This run uses the IHP SG13G2 PDK with a modified .lib file. The gates' delay, capacitance and power values were changed, so the results differ from those of the original IHP SG13G2. The other PDK files (.lef, .gds, wire RC) are unchanged.

==> src/rtl/fpu_arb_pkg.sv <==
// Shared types and constants for the floating-point adder arbiter.
//   add_state_e : adder status encoding (OK/NAN/INF/NUL)
//   tag_t       : requester-ID tag carried alongside each in-flight add
//   FP_W        : operand/result width
//   STAT_W      : width of one per-requester grant counter
//   ID_W        : tag ID width, sized for the largest supported N_REQ (8)
package fpu_arb_pkg;

   localparam int FP_W   = 32;
   localparam int STAT_W = 16;
   localparam int ID_W   = 3;

   typedef enum logic [1:0] {
      OK  = 2'b00,
      NAN = 2'b01,
      INF = 2'b10,
      NUL = 2'b11
   } add_state_e;

   typedef struct packed {
      logic            vld;
      logic [ID_W-1:0] id;
   } tag_t;

   // Saturating increment for the grant statistics counters.
   function automatic logic [STAT_W-1:0] sat_inc(input logic [STAT_W-1:0] v);
      return (v == '1) ? v : v + 1'b1;
   endfunction

endpackage

==> src/rtl/fpu_add_arbiter_rr.sv <==
// Combinational round-robin arbiter.
// Grants the first asserted request found scanning ptr_i, ptr_i+1, ... mod N.
// Ports:
//   req_i      in  N   request vector
//   ptr_i      in  IW  index with highest priority this cycle
//   gnt_o      out N   one-hot grant (all zero when no request)
//   gnt_idx_o  out IW  index of the granted request (0 when none)
module rr_arbiter #(
   parameter  int N  = 4,
   localparam int IW = $clog2(N)
) (
   input  logic [N-1:0]  req_i,
   input  logic [IW-1:0] ptr_i,
   output logic [N-1:0]  gnt_o,
   output logic [IW-1:0] gnt_idx_o
);

   logic          found;
   logic [IW-1:0] idx;

   // NOTE: every variable written here gets a default first, so no path
   // leaves it unassigned and no latch is inferred.
   always_comb begin
      gnt_o     = '0;
      gnt_idx_o = '0;
      found     = 1'b0;
      idx       = '0;
      for (int k = 0; k < N; k++) begin
         idx = IW'((int'(ptr_i) + k) % N);
         if (!found && req_i[idx]) begin
            found      = 1'b1;
            gnt_o[idx] = 1'b1;
            gnt_idx_o  = idx;
         end
      end
   end

endmodule

==> src/rtl/fpu_add_arbiter.sv <==
// Shares one pipelined floating-point adder between N_REQ requesters.
// One operand pair is issued per cycle in round-robin order; a tag pipe
// carrying the requester ID tracks each add so the result is routed back to
// the requester that issued it.
// Optional feature: define FPU_ARB_STATS_EN to build saturating per-requester
// grant counters; otherwise stat_grants is tied to zero.
// Ports:
//   clk, rst                   clock; asynchronous active-low reset
//   req_vld/req_a/req_b        per-requester operand valid and operands
//   req_rdy                    one-hot grant (combinational)
//   add_a/add_b/add_vld        issue to the adder
//   add_result/add_state/
//   add_res_vld                adder return
//   rsp_vld/rsp_result/
//   rsp_state                  one-hot response pulse with result and status
//   err_orphan                 sticky: adder result and tag pipe disagreed
//   stat_grants                per-requester grant counters, 16 bits each
module fpu_add_arbiter
   import fpu_arb_pkg::*;
#(
   parameter int N_REQ   = 4,
   parameter int LATENCY = 6,
   parameter int MAX_OUT = 4
) (
   input  logic                    clk,
   input  logic                    rst,
   input  logic [N_REQ-1:0]        req_vld,
   input  logic [N_REQ*FP_W-1:0]   req_a,
   input  logic [N_REQ*FP_W-1:0]   req_b,
   output logic [N_REQ-1:0]        req_rdy,
   output logic [FP_W-1:0]         add_a,
   output logic [FP_W-1:0]         add_b,
   output logic                    add_vld,
   input  logic [FP_W-1:0]         add_result,
   input  logic [1:0]              add_state,
   input  logic                    add_res_vld,
   output logic [N_REQ-1:0]        rsp_vld,
   output logic [FP_W-1:0]         rsp_result,
   output logic [1:0]              rsp_state,
   output logic                    err_orphan,
   output logic [N_REQ*STAT_W-1:0] stat_grants
);

   localparam int IW = $clog2(N_REQ);
   localparam int OW = $clog2(MAX_OUT + 1);

   logic [N_REQ-1:0] elig;
   logic [N_REQ-1:0] gnt;
   logic [IW-1:0]    gnt_idx;
   logic             hs;
   logic [IW-1:0]    rr_ptr_q, rr_ptr_d;
   logic [OW-1:0]    out_q [N_REQ];
   logic [OW-1:0]    out_d [N_REQ];
   logic [FP_W-1:0]  add_a_q, add_b_q;
   // Stage 0 is the issue stage (valid alongside add_vld); the following
   // LATENCY stages mirror the adder, so the tail lines up with add_res_vld.
   tag_t             tag_q [LATENCY+1];
   tag_t             tail;
   logic [N_REQ-1:0] rsp_vld_q, rsp_vld_d;
   logic [FP_W-1:0]  rsp_result_q;
   add_state_e       rsp_state_q;
   logic             err_q;

   always_comb begin
      for (int i = 0; i < N_REQ; i++) begin
         elig[i] = req_vld[i] && (out_q[i] < OW'(MAX_OUT));
      end
   end

   rr_arbiter #(.N(N_REQ)) u_rr (
      .req_i    (elig),
      .ptr_i    (rr_ptr_q),
      .gnt_o    (gnt),
      .gnt_idx_o(gnt_idx)
   );

   assign req_rdy = gnt;
   assign hs      = |gnt;
   assign tail    = tag_q[LATENCY];

   always_comb begin
      rr_ptr_d = rr_ptr_q;
      if (hs) begin
         rr_ptr_d = (gnt_idx == IW'(N_REQ - 1)) ? '0 : gnt_idx + 1'b1;
      end
   end

   // Outstanding count per requester: +1 on grant, -1 when its tag retires.
   always_comb begin
      for (int i = 0; i < N_REQ; i++) begin
         out_d[i] = out_q[i];
         case ({hs && gnt[i],
                tail.vld && (tail.id == ID_W'(i)) && (out_q[i] != '0)})
            2'b10:   out_d[i] = out_q[i] + 1'b1;
            2'b01:   out_d[i] = out_q[i] - 1'b1;
            default: out_d[i] = out_q[i];
         endcase
         rsp_vld_d[i] = add_res_vld && tail.vld && (tail.id == ID_W'(i));
      end
   end

   // NOTE: sequential state is written with non-blocking assignments only, so
   // every register samples the pre-edge value of the others.
   // NOTE: the tag pipe and issue registers are reset, not just the valid
   // bits, because reset must leave add_a/add_b at zero and stale IDs would
   // otherwise survive into the next run.
   always_ff @(posedge clk or negedge rst) begin
      if (!rst) begin
         rr_ptr_q     <= '0;
         add_a_q      <= '0;
         add_b_q      <= '0;
         rsp_vld_q    <= '0;
         rsp_result_q <= '0;
         rsp_state_q  <= OK;
         err_q        <= 1'b0;
         for (int i = 0; i < N_REQ; i++) out_q[i] <= '0;
         for (int k = 0; k <= LATENCY; k++) tag_q[k] <= '0;
      end else begin
         rr_ptr_q <= rr_ptr_d;
         for (int i = 0; i < N_REQ; i++) out_q[i] <= out_d[i];
         if (hs) begin
            add_a_q <= req_a[FP_W*gnt_idx +: FP_W];
            add_b_q <= req_b[FP_W*gnt_idx +: FP_W];
         end
         tag_q[0] <= '{vld: hs, id: ID_W'(gnt_idx)};
         for (int k = 1; k <= LATENCY; k++) tag_q[k] <= tag_q[k-1];
         rsp_vld_q <= rsp_vld_d;
         if (add_res_vld && tail.vld) begin
            rsp_result_q <= add_result;
            rsp_state_q  <= add_state_e'(add_state);
         end
         // A result without a tag is dropped; a tag without a result still
         // retires so the requester cannot hang. Either way it is an error.
         if (add_res_vld != tail.vld) err_q <= 1'b1;
      end
   end

   assign add_vld    = tag_q[0].vld;
   assign add_a      = add_a_q;
   assign add_b      = add_b_q;
   assign rsp_vld    = rsp_vld_q;
   assign rsp_result = rsp_result_q;
   assign rsp_state  = rsp_state_q;
   assign err_orphan = err_q;

`ifdef FPU_ARB_STATS_EN
   logic [STAT_W-1:0] stat_q [N_REQ];

   always_ff @(posedge clk or negedge rst) begin
      if (!rst) begin
         for (int i = 0; i < N_REQ; i++) stat_q[i] <= '0;
      end else begin
         for (int i = 0; i < N_REQ; i++) begin
            if (gnt[i]) stat_q[i] <= sat_inc(stat_q[i]);
         end
      end
   end

   for (genvar gi = 0; gi < N_REQ; gi++) begin : g_stat
      assign stat_grants[STAT_W*gi +: STAT_W] = stat_q[gi];
   end
`else
   assign stat_grants = '0;
`endif

endmodule
==> config.mk <==
export PLATFORM = ihp-sg13g2
export DESIGN_NAME = fpu_add_arbiter
export DESIGN_NICKNAME = d
export VERILOG_FILES = /design/src/rtl/fpu_arb_pkg.sv /design/src/rtl/fpu_add_arbiter_rr.sv /design/src/rtl/fpu_add_arbiter.sv
export SDC_FILE = /design/constraint.sdc
export NUM_CORES = 1
export LEC_CHECK = 0
export BUFFER_PORTS_ARGS = -buffer_cell sg13g2_buf_2
export CORE_AREA = 20 20 188 191
export CTS_CLUSTER_DIAMETER = 120
export DETAILED_ROUTE_END_ITERATION = 8
export DIE_AREA = 0 0 208 211
export LIB_FILES = /design/modified/sg13g2_stdcell_typ_1p20V_25C.lib
export PLACE_DENSITY = 0.87
export SLEW_MARGIN = 20
export SYNTH_ARGS = -nofsm -noshare
export SYNTH_HDL_FRONTEND = slang
export SYNTH_SLANG_ARGS = --single-unit
==> constraint.sdc <==
create_clock -name clk -period 4.8 [get_ports clk]
set_input_delay 0 -clock clk [delete_from_list [all_inputs] [get_ports clk]]
set_output_delay 0 -clock clk [all_outputs]
set_load 0.05 [all_outputs]
==> ihp-sg13g2_excerpts/config.mk <==
# From ihp-sg13g2/config.mk (excerpt)
# The design's config.mk overrides what is set with ?=.
export DONT_USE_CELLS += \
sg13g2_lgcp_1 \
sg13g2_sighold \
sg13g2_slgcp_1 \
sg13g2_dfrbp_2
export MIN_ROUTING_LAYER    ?= Metal2
export MAX_ROUTING_LAYER    ?= Metal5
==> ihp-sg13g2_excerpts/tech.lef <==
# From ihp-sg13g2/lef/sg13g2_tech.lef (excerpt)
LAYER Metal2
  TYPE ROUTING ;
  DIRECTION VERTICAL ;
  PITCH 0.48 ;
  WIDTH 0.20 ;
END Metal2
LAYER Metal3
  TYPE ROUTING ;
  DIRECTION HORIZONTAL ;
  PITCH 0.42 ;
  WIDTH 0.20 ;
END Metal3
LAYER Metal4
  TYPE ROUTING ;
  DIRECTION VERTICAL ;
  PITCH 0.48 ;
  WIDTH 0.20 ;
END Metal4
LAYER Metal5
  TYPE ROUTING ;
  DIRECTION HORIZONTAL ;
  PITCH 0.42 ;
  WIDTH 0.20 ;
END Metal5
# From ihp-sg13g2/lef/sg13g2_stdcell.lef (excerpt)
SITE CoreSite
  CLASS CORE ;
  SIZE 0.48 BY 3.78 ;
END CoreSite
==> ihp-sg13g2_excerpts/setRC.tcl <==
# From ihp-sg13g2/setRC.tcl (excerpt)
# kohm/um and pF/um, for estimates until the routed wires are extracted.
set_layer_rc -layer Metal2 -resistance 2.53519E-03 -capacitance 1.69121E-04
set_layer_rc -layer Metal3 -resistance 1.54329E-03 -capacitance 1.82832E-04
set_layer_rc -layer Metal4 -resistance 6.31424E-04 -capacitance 1.66454E-04
set_layer_rc -layer Metal5 -resistance 6.84051E-04 -capacitance 8.57431E-05
set_wire_rc -signal -resistance 2.07259E-03 -capacitance 1.73072E-04
set_wire_rc -clock -resistance 2.48603E-03 -capacitance 1.44812E-04
==> ihp-sg13g2_excerpts/modified/cells.lib <==
/* modified .lib: these are not the original PDK's values */
/* An excerpt, not the whole library; the values are the modified ones that the flow read. Cells:
   for some kinds of gate, the type with the most total area after synthesis (run 1). It also covers
   part of the worst setup path after synthesis (run 1). Some of that path's arcs have their delay
   table, with only the index points near the path's slews and loads. Where several tables fit an
   arc's edges, the slowest sets its delay; tables that set no delay on this path are left out. The
   other tables are samples, cut to their first index points. Everything else is left out. */
/* /design/modified/sg13g2_stdcell_typ_1p20V_25C.lib (modified) */
library (sg13g2_stdcell_typ_1p20V_25C) {
  delay_model : table_lookup;
  capacitive_load_unit (1,pf);
  leakage_power_unit : "1pW";
  time_unit : "1ns";
  voltage_unit : "1V";
  input_threshold_pct_fall : 50;
  input_threshold_pct_rise : 50;
  nom_voltage : 1.2;
  output_threshold_pct_fall : 50;
  output_threshold_pct_rise : 50;
  slew_lower_threshold_pct_fall : 20;
  slew_lower_threshold_pct_rise : 20;
  slew_upper_threshold_pct_fall : 80;
  slew_upper_threshold_pct_rise : 80;
  power_lut_template (POWER_7x7ds1) {
    variable_1 : input_transition_time;
    variable_2 : total_output_net_capacitance;
  }
  lu_table_template (TIMING_DELAY_7x7ds1) {
    variable_1 : input_net_transition;
    variable_2 : total_output_net_capacitance;
  }
  power_lut_template (passive_POWER_7x1ds1) {
    variable_1 : input_transition_time;
  }
  cell (sg13g2_a221oi_1) {
    area : 14.5152;
    cell_leakage_power : 279.405;
    pin (Y) {
      direction : "output";
      function : "!((A1*A2)+(B1*B2)+C1)";
      internal_power () {
        related_pin : "C1";
        rise_power (POWER_7x7ds1) {
          index_1 ("0.0186, 0.0966, 0.174");
          index_2 ("0.001, 0.0234, 0.039");
          values ( \
            "0.00318702, 0.00345423, 0.00345512", \
            "0.00306449, 0.00324986, 0.00327944", \
            "0.00317959, 0.00325409, 0.00322855" \
          );
        }
      }
    }
    pin (A1) {
      direction : "input";
      capacitance : 0.00269956;
      rise_capacitance : 0.00267654;
      fall_capacitance : 0.00272258;
    }
    pin (A2) {
      direction : "input";
      capacitance : 0.00273225;
      rise_capacitance : 0.00277619;
      fall_capacitance : 0.00268831;
    }
    pin (B1) {
      direction : "input";
      capacitance : 0.00266132;
      rise_capacitance : 0.00265375;
      fall_capacitance : 0.00266889;
    }
    pin (B2) {
      direction : "input";
      capacitance : 0.00274874;
      rise_capacitance : 0.00280758;
      fall_capacitance : 0.00268991;
    }
    pin (C1) {
      direction : "input";
      capacitance : 0.00259887;
      rise_capacitance : 0.00266937;
      fall_capacitance : 0.00252837;
    }
  }
  cell (sg13g2_a22oi_1) {
    area : 10.8486;
    pin (Y) {
      direction : "output";
      function : "!((A1*A2)+(B1*B2))";
      timing () {
        related_pin : "A2";
        timing_sense : negative_unate;
        timing_type : combinational;
        when : "(A1 * B1)";
        cell_fall (TIMING_DELAY_7x7ds1) {
          index_1 ("0.0966, 0.174");
          index_2 ("0.001, 0.0234, 0.039");
          values ( \
            "0.0722854, 0.166229, 0.225667", \
            "0.0911805, 0.196276, 0.257888" \
          );
        }
      }
    }
    pin (A1) {
      direction : "input";
      capacitance : 0.00282429;
      rise_capacitance : 0.00280332;
      fall_capacitance : 0.00284525;
    }
    pin (A2) {
      direction : "input";
      capacitance : 0.00281708;
      rise_capacitance : 0.00286382;
      fall_capacitance : 0.00277034;
    }
    pin (B1) {
      direction : "input";
      capacitance : 0.00276446;
      rise_capacitance : 0.0028893;
      fall_capacitance : 0.00263964;
    }
    pin (B2) {
      direction : "input";
      capacitance : 0.002744;
      rise_capacitance : 0.0028017;
      fall_capacitance : 0.00268632;
    }
  }
  cell (sg13g2_and2_1) {
    area : 9.072;
    cell_leakage_power : 386.684;
    pin (X) {
      direction : "output";
      function : "(A*B)";
      timing () {
        related_pin : "A";
        timing_sense : positive_unate;
        timing_type : combinational;
        cell_rise (TIMING_DELAY_7x7ds1) {
          index_1 ("0.0186, 0.0966");
          index_2 ("0.001, 0.0234");
          values ( \
            "0.0981203, 0.199921", \
            "0.145761, 0.249003" \
          );
        }
      }
    }
    pin (A) {
      direction : "input";
      capacitance : 0.00246628;
      rise_capacitance : 0.00246804;
      fall_capacitance : 0.00246452;
    }
    pin (B) {
      direction : "input";
      capacitance : 0.00246004;
      rise_capacitance : 0.00251181;
      fall_capacitance : 0.00240826;
    }
  }
  cell (sg13g2_buf_16) {
    area : 45.36;
    cell_leakage_power : 2133.5;
    pin (X) {
      direction : "output";
      function : "A";
    }
    pin (A) {
      direction : "input";
      capacitance : 0.0184139;
      rise_capacitance : 0.0187227;
      fall_capacitance : 0.0181051;
    }
  }
  cell (sg13g2_buf_8) {
    area : 23.5872;
    pin (X) {
      direction : "output";
      function : "A";
      timing () {
        related_pin : "A";
        timing_sense : positive_unate;
        timing_type : combinational;
        cell_fall (TIMING_DELAY_7x7ds1) {
          index_1 ("0.0186, 0.0966, 0.174");
          index_2 ("0.001, 0.1872");
          values ( \
            "0.0888875, 0.181303", \
            "0.141279, 0.235401", \
            "0.176161, 0.273334" \
          );
        }
      }
    }
    pin (A) {
      direction : "input";
      capacitance : 0.00925104;
      rise_capacitance : 0.00940556;
      fall_capacitance : 0.00909654;
    }
  }
  cell (sg13g2_dfrbpq_1) {
    area : 48.9888;
    cell_leakage_power : 689.197;
    pin (Q) {
      direction : "output";
      function : "IQ";
      timing () {
        related_pin : "CLK";
        timing_sense : non_unate;
        timing_type : rising_edge;
        cell_fall (TIMING_DELAY_7x7ds1) {
          index_1 ("0.0186, 0.0966");
          index_2 ("0.001, 0.0234, 0.039");
          values ( \
            "0.248399, 0.33668, 0.392407", \
            "0.308949, 0.397433, 0.453381" \
          );
        }
      }
    }
    pin (CLK) {
      direction : "input";
      capacitance : 0.00221574;
      rise_capacitance : 0.00237548;
      fall_capacitance : 0.00202938;
      internal_power () {
        rise_power (passive_POWER_7x1ds1) {
          index_1 ("0.0186, 0.0966, 0.174");
          values ( \
            "0.00651761, 0.00628969, 0.00630527" \
          );
        }
      }
    }
    pin (D) {
      direction : "input";
      capacitance : 0.0011357;
      rise_capacitance : 0.00112762;
      fall_capacitance : 0.00114378;
    }
    pin (RESET_B) {
      direction : "input";
      capacitance : 0.00406933;
      rise_capacitance : 0.00407727;
      fall_capacitance : 0.0040627;
    }
    ff (IQ,IQN) {
      clear : "RESET_B'";
      clocked_on : "CLK";
      next_state : "D";
    }
  }
  cell (sg13g2_inv_1) {
    area : 5.4432;
    cell_leakage_power : 141.127;
    pin (Y) {
      direction : "output";
      function : "!(A)";
      timing () {
        related_pin : "A";
        timing_sense : negative_unate;
        timing_type : combinational;
        cell_rise (TIMING_DELAY_7x7ds1) {
          index_1 ("0.0186, 0.0966");
          index_2 ("0.001, 0.0234, 0.039");
          values ( \
            "0.0275567, 0.113762, 0.171704", \
            "0.0533768, 0.170688, 0.230938" \
          );
        }
      }
    }
    pin (A) {
      direction : "input";
      capacitance : 0.00306817;
      rise_capacitance : 0.00312354;
      fall_capacitance : 0.00301281;
    }
  }
  cell (sg13g2_mux2_1) {
    area : 18.144;
    cell_leakage_power : 344.875;
    pin (X) {
      direction : "output";
      function : "(!S*A0)+(S*A1)";
      timing () {
        related_pin : "S";
        timing_sense : negative_unate;
        timing_type : combinational;
        when : "(A0 * !A1)";
        cell_fall (TIMING_DELAY_7x7ds1) {
          index_1 ("0.3294, 0.6408, 1.263");
          index_2 ("0.001, 0.0234, 0.039");
          values ( \
            "0.311057, 0.402771, 0.453225", \
            "0.3731, 0.464847, 0.515433", \
            "0.459031, 0.551776, 0.602308" \
          );
        }
      }
      internal_power () {
        related_pin : "S";
        rise_power (POWER_7x7ds1) {
          index_1 ("0.0186, 0.0966");
          index_2 ("0.001, 0.0234, 0.039");
          values ( \
            "0.00608144, 0.00633644, 0.00635486", \
            "0.00602024, 0.00626231, 0.00630144" \
          );
        }
      }
    }
    pin (A0) {
      direction : "input";
      capacitance : 0.00344788;
      rise_capacitance : 0.00350053;
      fall_capacitance : 0.00339522;
    }
    pin (A1) {
      direction : "input";
      capacitance : 0.00357692;
      rise_capacitance : 0.00362936;
      fall_capacitance : 0.00352448;
    }
    pin (S) {
      direction : "input";
      capacitance : 0.00626238;
      rise_capacitance : 0.00631977;
      fall_capacitance : 0.006205;
    }
  }
  cell (sg13g2_nand2_1) {
    area : 7.2576;
    cell_leakage_power : 106.432;
    pin (Y) {
      direction : "output";
      function : "!(A*B)";
    }
    pin (A) {
      direction : "input";
      capacitance : 0.00308795;
      rise_capacitance : 0.00313257;
      fall_capacitance : 0.00304332;
    }
    pin (B) {
      direction : "input";
      capacitance : 0.00318659;
      rise_capacitance : 0.00331275;
      fall_capacitance : 0.00306041;
    }
  }
  cell (sg13g2_nand2b_1) {
    area : 9.072;
    pin (Y) {
      direction : "output";
      function : "!(!A_N*B)";
      timing () {
        related_pin : "A_N";
        timing_sense : positive_unate;
        timing_type : combinational;
        cell_fall (TIMING_DELAY_7x7ds1) {
          index_1 ("0.0186, 0.0966");
          index_2 ("0.001, 0.0234");
          values ( \
            "0.0751804, 0.190423", \
            "0.11383, 0.229784" \
          );
        }
      }
    }
    pin (A_N) {
      direction : "input";
      capacitance : 0.00239913;
      rise_capacitance : 0.00243115;
      fall_capacitance : 0.00236712;
    }
    pin (B) {
      direction : "input";
      capacitance : 0.00323715;
      rise_capacitance : 0.00336377;
      fall_capacitance : 0.00311053;
    }
  }
  cell (sg13g2_nor2_1) {
    area : 7.2576;
    cell_leakage_power : 106.971;
    pin (Y) {
      direction : "output";
      function : "!(A+B)";
      timing () {
        related_pin : "B";
        timing_sense : negative_unate;
        timing_type : combinational;
        cell_rise (TIMING_DELAY_7x7ds1) {
          index_1 ("0.0186, 0.0966, 0.174");
          index_2 ("0.039, 0.0648");
          values ( \
            "0.327631, 0.515852", \
            "0.372594, 0.561541", \
            "0.41647, 0.605326" \
          );
        }
      }
    }
    pin (A) {
      direction : "input";
      capacitance : 0.00307109;
      rise_capacitance : 0.0030423;
      fall_capacitance : 0.00309987;
    }
    pin (B) {
      direction : "input";
      capacitance : 0.00294825;
      rise_capacitance : 0.0030227;
      fall_capacitance : 0.00287379;
    }
  }
  cell (sg13g2_o21ai_1) {
    area : 9.072;
    cell_leakage_power : 231.751;
    pin (Y) {
      direction : "output";
      function : "!((A1+A2)*B1)";
      timing () {
        related_pin : "B1";
        timing_sense : negative_unate;
        timing_type : combinational;
        when : "(!A1 * A2)";
        cell_rise (TIMING_DELAY_7x7ds1) {
          index_1 ("0.0186, 0.0966, 0.174");
          index_2 ("0.001, 0.0234");
          values ( \
            "0.0435108, 0.172413", \
            "0.0829867, 0.244445", \
            "0.10377, 0.304527" \
          );
        }
      }
    }
    pin (A1) {
      direction : "input";
      capacitance : 0.0030344;
      rise_capacitance : 0.00311776;
      fall_capacitance : 0.00295103;
    }
    pin (A2) {
      direction : "input";
      capacitance : 0.00300654;
      rise_capacitance : 0.00317479;
      fall_capacitance : 0.00283829;
    }
    pin (B1) {
      direction : "input";
      capacitance : 0.00288867;
      rise_capacitance : 0.00296966;
      fall_capacitance : 0.00280768;
    }
  }
  cell (sg13g2_or3_1) {
    area : 12.7008;
    cell_leakage_power : 218.242;
    pin (X) {
      direction : "output";
      function : "(A+B+C)";
      timing () {
        related_pin : "A";
        timing_sense : positive_unate;
        timing_type : combinational;
        cell_rise (TIMING_DELAY_7x7ds1) {
          index_1 ("0.0186, 0.0966, 0.174");
          index_2 ("0.001, 0.0234");
          values ( \
            "0.0955435, 0.195652", \
            "0.156054, 0.256746", \
            "0.197194, 0.299502" \
          );
        }
      }
    }
    pin (A) {
      direction : "input";
      capacitance : 0.00233481;
      rise_capacitance : 0.00234433;
      fall_capacitance : 0.00232529;
    }
    pin (B) {
      direction : "input";
      capacitance : 0.00227487;
      rise_capacitance : 0.00230794;
      fall_capacitance : 0.00224179;
    }
    pin (C) {
      direction : "input";
      capacitance : 0.00216277;
      rise_capacitance : 0.00224945;
      fall_capacitance : 0.0020761;
    }
  }
  cell (sg13g2_tielo) {
    area : 7.2576;
    cell_leakage_power : 122.638;
    pin (L_LO) {
      direction : "output";
      function : "0";
    }
  }
  cell (sg13g2_xnor2_1) {
    area : 14.5152;
    cell_leakage_power : 410.958;
    pin (Y) {
      direction : "output";
      function : "!(A^B)";
      timing () {
        related_pin : "B";
        timing_sense : positive_unate;
        timing_type : combinational;
        when : "A";
        cell_fall (TIMING_DELAY_7x7ds1) {
          index_1 ("0.0186, 0.0966");
          index_2 ("0.001, 0.0234");
          values ( \
            "0.0791339, 0.179509", \
            "0.114354, 0.217383" \
          );
        }
      }
    }
    pin (A) {
      direction : "input";
      capacitance : 0.00489096;
      rise_capacitance : 0.00491983;
      fall_capacitance : 0.00486208;
    }
    pin (B) {
      direction : "input";
      capacitance : 0.00442683;
      rise_capacitance : 0.00444536;
      fall_capacitance : 0.0044083;
    }
  }
}
The following results are with the modified .lib, not the original.
=== After elaboration in Yosys (flattened, before gate mapping) ===
Cells that the tools add are included.

* Input bits: 297
* Output and inout bits: 172
* Bits in registers: 138
* Word-level logic and storage cells: 140

* Reduce and logical (&&, ||, !) cells: 41
* Shift operators: 2
* Equality and inequality tests: 13
* $add $sub $neg: 12
* Muxes and demuxes: 32
* $lt $le $gt $ge: 12
* Bitwise logic cells: 3

{| class="wikitable"
|+ Operators by type and width
! kind !! number
|-
| $shiftx A128 B8 Y32 || 2
|-
| $logic_and A1 B1 Y1 || 28
|-
| $pmux W3 S2 || 4
|-
| $mux W4 || 4
|-
| $eq A2 B2 Y1 const B || 7
|-
| $add A3 B1 Y3 const B || 4
|-
| $lt A2 B3 Y1 const B || 4
|-
| $lt A3 B3 Y1 const B || 4
|-
| $or A4 B4 Y4 || 3
|-
| $reduce_bool A3 Y1 || 4
|-
| $sub A3 B1 Y3 const B || 4
|-
| $mux W1 || 11
|-
| $eq A2 B1 Y1 const B || 5
|-
| $mux W2 || 5
|-
| $bmux W1 S2 || 4
|-
| $demux W1 S2 || 4
|-
| $ge A2 B1 Y1 const B || 4
|-
| $reduce_bool A2 Y1 || 4
|-
| $add A2 B1 Y2 const B || 2
|-
| $add A2 B2 Y2 const B || 2
|-
| $reduce_or A4 Y1 || 1
|-
| $logic_not A1 Y1 || 3
|-
| $logic_not A3 Y1 || 1
|-
| $ne A1 B1 Y1 || 1
|}

=== Logic depth before layout (Yosys ltp) ===
Gate-level depths: netlist (run 1).

* Depth after elaboration: 18
* Depth in mapped cells: 11
* Mapped depth without buffers: 8

=== Hierarchy ===
From an unflattened synthesis (run 1), not the netlist that was laid out.

* Cell total of the unflattened synthesis: 531
* Area, all modules: 13,306.8 um^2

{| class="wikitable"
|+ Modules (own cells, without submodules)
! module !! times used !! area each (um^2) !! sequential area each (um^2) !! cells each
|-
| fpu_add_arbiter || 1 || 13,003.8 || 6,760.5 || 500
|-
| rr_arbiter || 1 || 303.0 || 0.0 || 31
|}

=== Worst setup path before layout (run 1) ===
Ideal clock, no wire load.

* Path type: flip-flop to flip-flop
* From: reg rr_ptr_q[1]
* To: reg out_q[4] in the netlist's numbering
* Cell stages (with the launch flop): 8
* Path slack: 2,889 ps
* Clock period less this slack: 1,911 ps
* Data required time: 4,599 ps
* Arrival time: 1,710 ps
* Buffers on the path: 1
* Setup time: 201 ps
* Cells stage by stage: dfrbpq_1 buf_8 nand2b_1 o21ai_1 a22oi_1 nor2_1 mux2_1 xnor2_1

* Longest elaborated chain between the ends: 16
* Elaborated cells on any way between the ends: 53
* Classes of those cells: add/sub: 3; order compare: 8; eq/ne: 2; mux: 24; bitwise: 3; reduce/logical: 13

{| class="wikitable"
|+ Ends and longest elaborated chain
! what !! RTL line !! RTL
|-
| from (decl) || fpu_add_arbiter.sv:51 || <nowiki>logic [IW-1:0] rr_ptr_q, rr_ptr_d;</nowiki>
|-
| from (signal assigned) || fpu_add_arbiter.sv:119 || <nowiki>rr_ptr_q <= rr_ptr_d;</nowiki>
|-
| branches (longest 11 deep; another with $lt A2 B3 Y1) || -- ||
|-
| $mux W4 (*) || fpu_add_arbiter_rr.sv:30 || <nowiki>if (!found && req_i[idx]) begin</nowiki>
|-
| named net req_rdy[2] || fpu_add_arbiter.sv:30 || <nowiki>output logic [N_REQ-1:0] req_rdy,</nowiki>
|-
| $reduce_or A4 Y1 || fpu_add_arbiter.sv:78 || <nowiki>assign hs = |gnt;</nowiki>
|-
| $logic_and A1 B1 Y1 (*) || fpu_add_arbiter.sv:92 || <nowiki>case ({hs && gnt[i],</nowiki>
|-
| $eq A2 B1 Y1 or $eq A2 B2 Y1 (tied branches) || fpu_add_arbiter.sv:92 ||
|-
| $pmux W3 S2 or $reduce_bool A2 Y1 (tied branches) || -- ||
|-
| to (decl) || fpu_add_arbiter.sv:52 || <nowiki>logic [OW-1:0] out_q [N_REQ];</nowiki>
|}

Mark *: on every way through the listed nets, which the timed path passes. The select of a mux whose other input is x is not followed.
A chain may end at the register's enable or synchronous reset.

=== Final worst setup path (run 1) ===
* From: reg rr_ptr_q[1]
* To: reg add_a_q[19], in the netlist add_a[19]

* Longest elaborated chain between the ends: 13
* Elaborated cells on any way between the ends: 53
* Classes of those cells: add/sub: 3; order compare: 8; shift: 1; mux: 27; bitwise: 3; reduce/logical: 11

{| class="wikitable"
|+ Ends and longest elaborated chain
! what !! RTL line !! RTL
|-
| branches (longest 13 deep; another with $add A2 B1 Y2) || -- ||
|-
| to (signal assigned) || fpu_add_arbiter.sv:122 || <nowiki>add_a_q <= req_a[FP_W*gnt_idx +: FP_W];</nowiki>
|-
| to (decl) || fpu_add_arbiter.sv:54 || <nowiki>logic [FP_W-1:0] add_a_q, add_b_q;</nowiki>
|}

Parallel ways; which one is timed is not known. The select of a mux whose other input is x is not followed.

=== Cells and area after synthesis (run 1), for the excerpt's cell types ===
{| class="wikitable"
|+ Cells by type
! cell !! number !! area (um^2)
|-
| dfrbpq_1 || 138 || 6,760.5
|-
| mux2_1 || 100 || 1,814.4
|-
| a221oi_1 || 65 || 943.5
|-
| buf_16 || 17 || 771.1
|-
| nand2_1 || 71 || 515.3
|-
| nor2_1 || 67 || 486.3
|-
| inv_1 || 78 || 424.6
|-
| o21ai_1 || 17 || 154.2
|-
| xnor2_1 || 9 || 130.6
|-
| buf_8 || 5 || 117.9
|-
| a22oi_1 || 4 || 43.4
|-
| nand2b_1 || 4 || 36.3
|-
| or3_1 || 2 || 25.4
|-
| and2_1 || 2 || 18.1
|-
| tielo || 1 || 7.3
|-
| types not in the excerpt (18) || 200 || 1,828.9
|-
| all cells || 780 || 14,077.8
|}

=== Worst setup path after synthesis (run 1), arc by arc ===
Ideal clock, no wire load.

* Path type: flip-flop to flip-flop
* Clock arrival at the launching flip-flop: 0.0000 ns

{| class="wikitable"
|+ Arc by arc
! cell !! pins !! edges !! input slew (ns) !! load capacitance (pF) !! arc delay (ns)
|-
| dfrbpq_1 || CLK to Q || rise to fall || 0.0000 || 0.0091 || 0.2658
|-
| buf_8 || A to X || fall to fall || 0.0607 || 0.0257 || 0.1296
|-
| nand2b_1 || A_N to Y || fall to fall || 0.0374 || 0.0053 || 0.1068
|-
| o21ai_1 || B1 to Y || fall to rise || 0.0655 || 0.0029 || 0.0796
|-
| a22oi_1 || A2 to Y || rise to fall || 0.1208 || 0.0059 || 0.0997
|-
| nor2_1 || B to Y || fall to rise || 0.0685 || 0.0636 || 0.5362
|-
| mux2_1 || S to X || rise to fall || 0.6732 || 0.0044 || 0.3915
|-
| xnor2_1 || B to Y || fall to fall || 0.0645 || 0.0011 || 0.1005
|}

* Arrival time: 1.7097 ns
* Data required time: 4.5990 ns
* Path slack: 2.8893 ns

The following results are with the modified .lib, not the original.
==> results of run 1 <==
==> synth_stat cells, drive strengths merged <==
cell type and instances:
dfrbpq 138, buf 116, mux2 100, inv 80, nand2 71, a21oi 70
nor2 67, a221oi 65, o21ai 17, nor3 13, xnor2 9, nand2b 8
nor2b 5, a21o 4, a22oi 4, and2 3, and3 2, nand3 2
or2 2, or3 2, nand3b 1, tielo 1
==> sequential cells by signal, summed over array words and instances, names as in the netlist <==
name	flops
add_vld	1
rsp_result	32
rsp_state	2
rr_ptr_q	2
add_b	32
err_orphan	1
out_q	12
tag_q	20
add_a	32
rsp_vld	4
==> tightest hold or removal path, delay by kind of cell <==
family,cells,cell delay (ns)
buffers and inverters,2,0.61
AOI/OAI and AO/OA,2,0.11
==> logic make-up after synthesis <==
logic type | after synthesis | share of synthesized area [%]
buffers and inverters | 196 | 14.9
and+or+nand+nor | 176 | 9.89
AOI/OAI and AO/OA | 160 | 13.4
DFF | 138 | 48.0
muxes | 100 | 12.9
xor gates and xnor gates | 9 | 0.928
other | 1 | 0.0516
==> final cells by class <==
| cell class | instances | area (um^2) | share of cell area [%] |
|---|---|---|---|
| inverter | 80 | 454 | 2.10 |
| multi-input combinational | 445 | 5220 | 24.2 |
| tie | 64 | 464 | 2.15 |
| sequential | 138 | 6760 | 31.3 |
| clock buffer | 59 | 1580 | 7.31 |
| timing repair buffer | 664 | 7090 | 32.9 |
==> path summary, 6_finish.rpt <==
check,slack [ns],start,endpoint
max,1.34,rr_ptr_q[1],add_a[19]
min,0.21,req_b[101],add_b[5]
max reg2reg,1.34,rr_ptr_q[1],add_a[19]
min reg2reg,0.31,tag_q[5],tag_q[1]
max in group asynchronous,2.89,rst,add_a[4]
min in group asynchronous,0.36,rst,tag_q[1]
==> routing by layer <==
metal | GRT usage, % | share of wire (%) | routed length [um] | vias up
Metal1 | - | - | - | 3992
Metal2 | 38.7 | 50 | 25700 | 4278
Metal3 | 21.9 | 42 | 21300 | 639
Metal4 | 1.56 | 8.3 | 4260 | 11
Metal5 | 0 | 0.082 | 42 | -
==> metrics by stage <==
stage	area (um^2)	setup slack, ns	hold slack [ns]	instances
2_1_floorplan	14500	2.89	0.131	843
3_3_place_gp	17200	2.17	0.226	1221
3_5_place_dp	17200	2.01	0.229	1221
5_1_grt	21600	1.17	0.193	1450
4_1_cts	21600	1.45	0.177	1450
6_report	21600	1.34	0.210	1450
==> report_power, final <==
group | total, W | internal, W | switching, W
registers | 0.00140 | 0.00122 | 0.000180
clock network | 0.00106 | 0.000641 | 0.000423
logic | 0.00154 | 0.000507 | 0.00103
==> results.ini, run 1 <==
[cts]
cts_htree_levels=5
cts_made_buffers=49
cts_tree=built
numClockSinks=138
cts_resized=0
cts_buffer_depth=3
clk_pin_slew_ns=0.04
clk_latency_ns=0.57
ctsHoldBuffers=170
postCtsSetupBuffers=0
cts_root_buf=buf_8

[setup_path]
arrival_ns=3.82
crit_family=buffers and inverters
cp_num_cells=12
critPathSlowestCell=dlygate4sd3_1
timing_worst_setup_path_type=flip-flop to flip-flop
crit_top_cell=buf_1
cp_num_buf_inv=6
crit_path_start_kind=flip-flop
cp_max_fo=8
reg2reg_depth=12
slowest_delay_ns=0.60
required_ns=5.16
cp-end-kind=flip-flop
path_cells=buf_1 > nand2b_1 > a21o_1 > a21o_1 > inv_8 > buf_1 > buf_1 > buf_1 > mux2_1 > nor2_1 > a221oi_1 > dlygate4sd3_1

[timing]
setup_viol=0
fin_setup_tns_ns=0
drv_fanout=1
rsz0062_at_grt=false
maxSlewViolCount=0
fmax_mhz=289
slew_headroom_pct=84.3
period_minus_slack_ns=3.46
hold_violations=0
tightest_slew_ns=0.395
clock_skew_ns=0.0104
timing.final.crit_share_pct=72.1

[grt]
grt_max_degree=17
grt_pass1_wl_mm=73.1
antenna_found_initial=0
grt_use_total_pct=15.1
grt_overflow=0
first_global_vias=8835

[drt]
dr.pass1.iters=4
vias_per_cell=6.15
drc=0
via_count=8920
drt_iter0_markers=748
ant_nets=0
routedWlPerCell_um=35.3
routed_wl_mm=51.2

[power]
power.density_nw_per_um2=186
p_leak_nw=1170
irDropWorstVdd_mv=2.81
p_total_w=0.00401

[run_status]
violations=max-fanout violations
status=complete, but fails checks

[floorplan]
die_width_um=208
design.core.area_um2=27900
chipHeight_um=211
dieArea_um2=43900
row_count=44
start_util_pct=50.5
nWellTaps=0
io_pins=469

[flow_run]
drv_cap=0

[finish]
fillCellCount=937
final_util_pct=77.4
n_antenna_cell=0
drive_above_1_share_pct=32.6
mostFrequentLayoutCell=buf_2
fin_nets=1739
mostFrequentLayoutCells=buf_2 (404), dlygate4sd3_1 (170), dfrbpq_1 (138), mux2_1 (100), buf_1 (100)
area.growth.synth_to_final_pct=53.2

[place]
gp_congestion=0.649
portBuffers=404
hpwl_mm=33.9

[synthesis]
synth.area.top_cells=dfrbpq_1 (48%), mux2_1 (13%), a221oi_1 (6.7%)
synth.distinct_cells=33
yosysWarnings=1
synth_seq_cells=138
synth_top_area_share_pct=48.0
syn_area_um2=14100
yosysTopAreaCell=dfrbpq_1
ys_seq_area_share_pct=48.0
syn-mean-instance-area_um2=18.0
synthCells=780

[hold_path]
hold_depth=4
hp-class=primary input to flip-flop

(Power assumes the default switching activity.)
==> run 2, diff against run 1 <==
--- a/config.mk
+++ b/config.mk
@@ -6,12 +6,12 @@
 export NUM_CORES = 1
 export LEC_CHECK = 0
 export BUFFER_PORTS_ARGS = -buffer_cell sg13g2_buf_2
-export CORE_AREA = 20 20 188 191
+export CORE_AREA = 20 20 195 198
 export CTS_CLUSTER_DIAMETER = 120
 export DETAILED_ROUTE_END_ITERATION = 8
-export DIE_AREA = 0 0 208 211
+export DIE_AREA = 0 0 215 218
 export LIB_FILES = /design/modified/sg13g2_stdcell_typ_1p20V_25C.lib
-export PLACE_DENSITY = 0.87
+export PLACE_DENSITY = 0.81
 export SLEW_MARGIN = 20
 export SYNTH_ARGS = -nofsm -noshare
 export SYNTH_HDL_FRONTEND = slang
==> constraint.sdc (replaced) <==
create_clock -name clk -period 3.4 [get_ports clk]
set_input_delay 0 -clock clk [delete_from_list [all_inputs] [get_ports clk]]
set_output_delay 0 -clock clk [all_outputs]
set_load 0.05 [all_outputs]
The following results are with the modified .lib, not the original.
==> results.ini, run 2 (synthesis results as in run 1) <==
[run_status]
violations=max-fanout violations
status=complete, but fails checks

[timing]
maxSlewViolCount=0  ; unchanged
tightest_slew_ns=0.402  ; +0.00749 ns
rsz0062_at_grt=false
drv_fanout=1  ; unchanged
whs_ns=0.0211  ; -0.189 ns
hold_violations=0  ; unchanged
setup_slack_ns=0.307  ; -1.03 ns
period_minus_slack_ns=3.09  ; -0.370 ns
slew_headroom_pct=84.0  ; -0.30 points
setup_viol=0  ; unchanged
fmax_mhz=323  ; +12%
timing.final.crit_share_pct=91.0  ; +19 points
fin_setup_tns_ns=0  ; unchanged
clock_skew_ns=0.0128  ; +0.00242 ns

[setup_path]
path_cells=nand2b_2 > and2_2 > a21o_1 > inv_8 > buf_1 > buf_1 > mux2_1 > nor2_1 > a221oi_1 > dlygate4sd3_1
critPathSlowestCell=dlygate4sd3_1
arrival_ns=3.45  ; -0.37 ns
crit_path_start_kind=flip-flop
cp-end-kind=flip-flop
crit_top_cell=buf_1
slowest_delay_ns=0.59  ; about the same
timing_worst_setup_path_type=flip-flop to flip-flop
cp_max_fo=8  ; unchanged
required_ns=3.76  ; -1.40 ns

[cts]
cts_htree_levels=5  ; unchanged
cts_buffer_depth=3  ; unchanged
numClockSinks=138  ; unchanged
clk_latency_ns=0.57  ; about the same
cts_root_buf=buf_8
cts_tree=built
cts_made_buffers=49  ; unchanged
postCtsSetupBuffers=0  ; unchanged
clk_pin_slew_ns=0.03  ; about the same

[finish]
mostFrequentLayoutCells=buf_2 (406), dlygate4sd3_1 (168), dfrbpq_1 (138), buf_1 (111), mux2_1 (100)
drive_above_1_share_pct=32.4  ; -0.11 points
n_antenna_cell=0  ; unchanged
mostFrequentLayoutCell=buf_2
area.growth.synth_to_final_pct=53.7
postLayoutCellArea_um2=21600  ; +0.30%
fin_nets=1750  ; +0.63%

[place]
dpl_worst_slack_ns=0.899  ; -1.11 ns
gp_congestion=0.655  ; +0.83%
hpwl_mm=34.2  ; +0.94%
placedInstanceArea_um2=17300  ; +0.57%
portBuffers=404  ; unchanged

[grt]
top_usage_layer=Metal2
grt_overflow=0  ; unchanged
grt_pass1_wl_mm=71.0  ; -2.9%
grt_use_metal2_pct=34.8  ; -4.0 points
grt_util_metal4_pct=1.09  ; -0.47 points
first_global_vias=8713  ; -1.4%
grt_max_degree=17  ; unchanged
antenna_found_initial=0  ; unchanged
grt_use_total_pct=13.7  ; -1.4 points
use_metal3_pct=20.5  ; -1.4 points

[hold_path]
hp-class=primary input to async pin

[floorplan]
row_count=46  ; +4.5%
design.core.area_um2=30400  ; +9.0%
die_width_um=215  ; +3.4%
io_pins=469  ; unchanged
nWellTaps=0  ; unchanged
chipHeight_um=218  ; +3.3%
start_util_pct=46.3  ; -4.2 points
dieArea_um2=46900  ; +6.8%

[drt]
via_count=8534  ; -4.3%
metal2Wirelength_mm=25.3  ; -1.2%
routed_wl_mm=49.2  ; -4.0%
dr.pass1.iters=5  ; +1
routedWlPerCell_um=33.7  ; -4.7%
wl_metal4_mm=2.95  ; -31%
route.metal3.wl_mm=20.9  ; -1.7%
drc=0  ; unchanged
drt_iter0_markers=600  ; -20%
vias_per_cell=5.84  ; -5.0%
ant_nets=0  ; unchanged

[power]
power.density_nw_per_um2=258  ; +39%
irDropWorstVdd_mv=5.18  ; +85%
p_leak_nw=1450  ; +24%

[flow_run]
drv_cap=0  ; unchanged

==> run 2: routing by layer <==
| metal | vias to the layer above | share of wire [%] |
|---|---|---|
| Metal1 | 4021 | - |
| Metal2 | 4078 | 52 |
| Metal3 | 435 | 42 |
| Metal4 | 0 | 6.0 |
| Metal5 | - | 0 |
==> run 2: what timing repair did <==
item	CTS	global route
gates resized for setup	0	0
endpoints found under the hold margin	109	0
hold buffers	168	0
==> run 2: final timing paths <==
check / start / to / slack [ns] / depth (start not counted)
setup / recovery: out_q[5] / add_b[6] / 0.31 / 10
setup reg to reg: out_q[5] / add_b[6] / 0.31 / 10
hold reg to reg: tag_q[4] / tag_q[0] / 0.31 / 0
min in group clk: req_b[101] / add_b[5] / 0.21 / 4
max in group asynchronous: rst / add_b[17] / 2.45 / 4
hold / removal: rst / add_b[1] / 0.02 / 2
==> run 2: cell type report <==
class,count,area (um^2)
fillers,1252,8750
clock buffers,59,1580
repair buffers,675,7160
tie cells,64,464
multi-input cells,445,5220
inverters,80,454
flip-flops and latches,138,6760
==> run 2: worst max-delay path: cells and delay by family, from the launching register on <==
kind	cells	cell delay (ns)
buffers and inverters	4	1.41
AND/OR/NAND/NOR	3	0.52
flip-flops	1	0.34
multiplexers	1	0.34
AO/OA/AOI/OAI	2	0.25
==> run 2: power breakdown <==
group / internal, W / switching (W)
clock: 0.000905 / 0.000598
combinational: 0.000713 / 0.00142
sequential: 0.00172 / 0.000232
total: 0.00334 / 0.00225
==> run 2: metrics by stage <==
step	util, %	power [W]	instances
after floorplan	-	0.00310	843
after global placement	57.0	0.00364	1234
after detailed placement	57.0	0.00368	1234
after CTS	71.2	0.00552	1461
after global routing	71.2	0.00584	1461
final	71.2	0.00559	1461
==> run 3, diff against run 2 <==
--- a/config.mk
+++ b/config.mk
@@ -6,10 +6,10 @@
 export NUM_CORES = 1
 export LEC_CHECK = 0
 export BUFFER_PORTS_ARGS = -buffer_cell sg13g2_buf_2
-export CORE_AREA = 20 20 195 198
+export CORE_AREA = 20 20 163 236
 export CTS_CLUSTER_DIAMETER = 120
 export DETAILED_ROUTE_END_ITERATION = 8
-export DIE_AREA = 0 0 215 218
+export DIE_AREA = 0 0 183 256
 export LIB_FILES = /design/modified/sg13g2_stdcell_typ_1p20V_25C.lib
 export PLACE_DENSITY = 0.81
 export SLEW_MARGIN = 20
The following results are with the modified .lib, not the original.
==> results.ini, run 3 (synthesis results as in run 1) <==
[cts]
cts_root_buf=buf_8
clk_pin_slew_ns=0.04  ; about the same
cts_buffer_depth=3  ; unchanged
cts_htree_levels=5  ; unchanged
numClockSinks=138  ; unchanged
cts_made_buffers=49  ; unchanged
cts_tree=built
clk_latency_ns=0.56  ; about the same

[setup_path]
cp_max_fo=8  ; unchanged
timing_worst_setup_path_type=flip-flop to flip-flop
crit_path_start_kind=flip-flop
r2r-end=add_a[17]
required_ns=3.76  ; about the same
reg2reg_from=out_q[5]
cp-end-kind=flip-flop
reg2reg_depth=11  ; +1
arrival_ns=3.57  ; +0.12 ns
r2r_setup_slack_ns=0.20  ; -0.11 ns

[power]
p_sw_w=0.00224  ; -0.21%
swShare_pct=40.2  ; about the same
power_frac_seq_pct=35.1  ; about the same
p_int_w=0.00334  ; about the same
p_leak_nw=1440  ; -0.44%
power.density_nw_per_um2=259  ; about the same
power_frac_clock_pct=26.5  ; -0.4 points
pwr-share-comb_pct=38.4  ; +0.3 points
irDropWorstVdd_mv=6.35  ; +22%

[drt]
ant_nets=0  ; unchanged
routed_wl_mm=49.2  ; about the same
routedWlPerCell_um=33.8  ; +0.50%
vias_per_cell=5.92  ; +1.4%
dr.pass1.iters=5  ; unchanged
via_count=8609  ; +0.88%
drt_iter0_markers=710  ; +18%
drc=0  ; unchanged

[floorplan]
die_width_um=183  ; -15%
chipHeight_um=256  ; +17%
io_pins=469  ; unchanged
row_count=56  ; +22%
design.core.area_um2=30200  ; -0.67%
dieArea_um2=46800  ; about the same
start_util_pct=46.7  ; +0.31 points
nWellTaps=0  ; unchanged

[timing]
tightest_slew_ns=0.387  ; -0.0149 ns
maxSlewViolCount=0  ; unchanged
drv_fanout=1  ; unchanged
period_minus_slack_ns=3.20  ; +0.112 ns
fmax_mhz=312  ; -3.5%
setup_slack_ns=0.195  ; -0.112 ns
hold_violations=0  ; unchanged
rsz0062_at_grt=false
timing.final.crit_share_pct=94.3  ; +3.3 points
fin_setup_tns_ns=0  ; unchanged
setup_viol=0  ; unchanged
clock_skew_ns=0.00998  ; -0.00280 ns
slew_headroom_pct=84.5  ; +0.59 points

[finish]
n_antenna_cell=0  ; unchanged
mostFrequentLayoutCells=buf_2 (407), dlygate4sd3_1 (169), dfrbpq_1 (138), mux2_1 (100), buf_1 (100)
regArea_um2=6760  ; unchanged
area.growth.synth_to_final_pct=53.4
layout.cells.non_filler=1453  ; -0.55%
fin_nets=1742  ; -0.46%
fillCellCount=1189  ; -5.0%
drive_above_1_share_pct=32.8  ; +0.32 points
final_util_pct=71.6  ; +0.35 points
multi_input_comb_area_um2=5220  ; unchanged
mostFrequentLayoutCell=buf_2

[place]
hpwl_mm=34.3  ; +0.45%
portBuffers=404  ; unchanged
dpl_worst_slack_ns=0.810  ; -0.0894 ns
gp_congestion=0.668  ; +2.0%
dpl.cell_count=1225  ; -0.73%

[grt]
grt_max_degree=17  ; unchanged
grt_pass1_wl_mm=71.0  ; +0.12%
grt_use_total_pct=13.7  ; about the same
grt_overflow=0  ; unchanged
first_global_vias=8769  ; +0.64%
antenna_found_initial=0  ; unchanged

[run_status]
status=complete, but fails checks
violations=max-fanout violations

[hold_path]
hold_depth=4
hp-class=primary input to flip-flop
hold_end=add_b[5]
hp-start=req_b[101]

[flow_run]
drv_cap=0  ; unchanged

-- run 3: changes by cell type in the layout (fill, tap and decap cells not counted), sizes merged --
cell / change
buf: -9
dlygate4sd3: +1
-- run 3: worst max-delay path: stages (launching register included) --
cell           delay (ns)
dfrbpq_1             0.33
nand2b_2             0.23
and2_2               0.21
a21o_1               0.24
inv_8                0.07
buf_2                0.22
buf_1                0.22
buf_1                0.39
mux2_1               0.35
nor2_1               0.12
a221oi_1             0.06
dlygate4sd3_1        0.58
-- run 3: cell type report --
type,count,area share (%)
multi-input combinational,445,24.2
inverter,80,2.10
tie,64,2.15
timing repair buffer,667,33.0
clock buffer,59,7.30
sequential,138,31.3
-- run 3: metrics by stage --
| step | total power [W] | hold WS, ns | instance area (um^2) |
|---|---|---|---|
| after CTS | 0.00551 | 0.176 | 21600 |
| after detailed placement | 0.00369 | 0.229 | 17300 |
| after global placement | 0.00365 | 0.226 | 17300 |
| after global routing | 0.00582 | 0.178 | 21600 |
| after floorplan | 0.00310 | 0.131 | 14500 |
| final | 0.00558 | 0.225 | 21600 |
-- run 3: power groups by stage --
stage | clock network [W] | logic [W] | registers, W
floorplan | 0 | 0.000376 | 0.00272
global placement | 0 | 0.00172 | 0.00193
detailed placement | 0 | 0.00175 | 0.00195
CTS | 0.00149 | 0.00208 | 0.00195
global route | 0.00158 | 0.00225 | 0.00200
finish | 0.00148 | 0.00214 | 0.00196
-- run 3: metal layers --
layer / share of wire, % / vias up / GRT usage, % / routed length [um]
Metal1: - / 4008 / - / -
Metal2: 49 / 4115 / 34.3 / 24300
Metal3: 45 / 470 / 21.1 / 21900
Metal5: 0.085 / - / 0 / 42
Metal4: 6.0 / 16 / 1.14 / 2960
-- run 3: worst max-delay path by stage --
| stage | start | slack [ns] | cells after the start | to |
|---|---|---|---|---|
| floorplan | rr_ptr_q[1] | 1.49 | 7 | out_q[4] |
| detailed placement | rr_ptr_q[0] | 0.81 | 9 | add_b[24] |
| finish | out_q[5] | 0.20 | 11 | add_a[17] |
| global route | rr_ptr_q[0] | 0.02 | 10 | add_b[14] |
| CTS | rr_ptr_q[0] | 0.28 | 10 | add_b[24] |
| global placement | rr_ptr_q[0] | 0.97 | 9 | add_b[22] |
-- run 3: what timing repair did --
action                                 in CTS  in global routing
gates resized for setup                     0                  1
setup endpoints to repair                   0                  5
setup buffers                               0                  0
hold buffers                              169                  0
endpoints found under the hold margin     111                  0
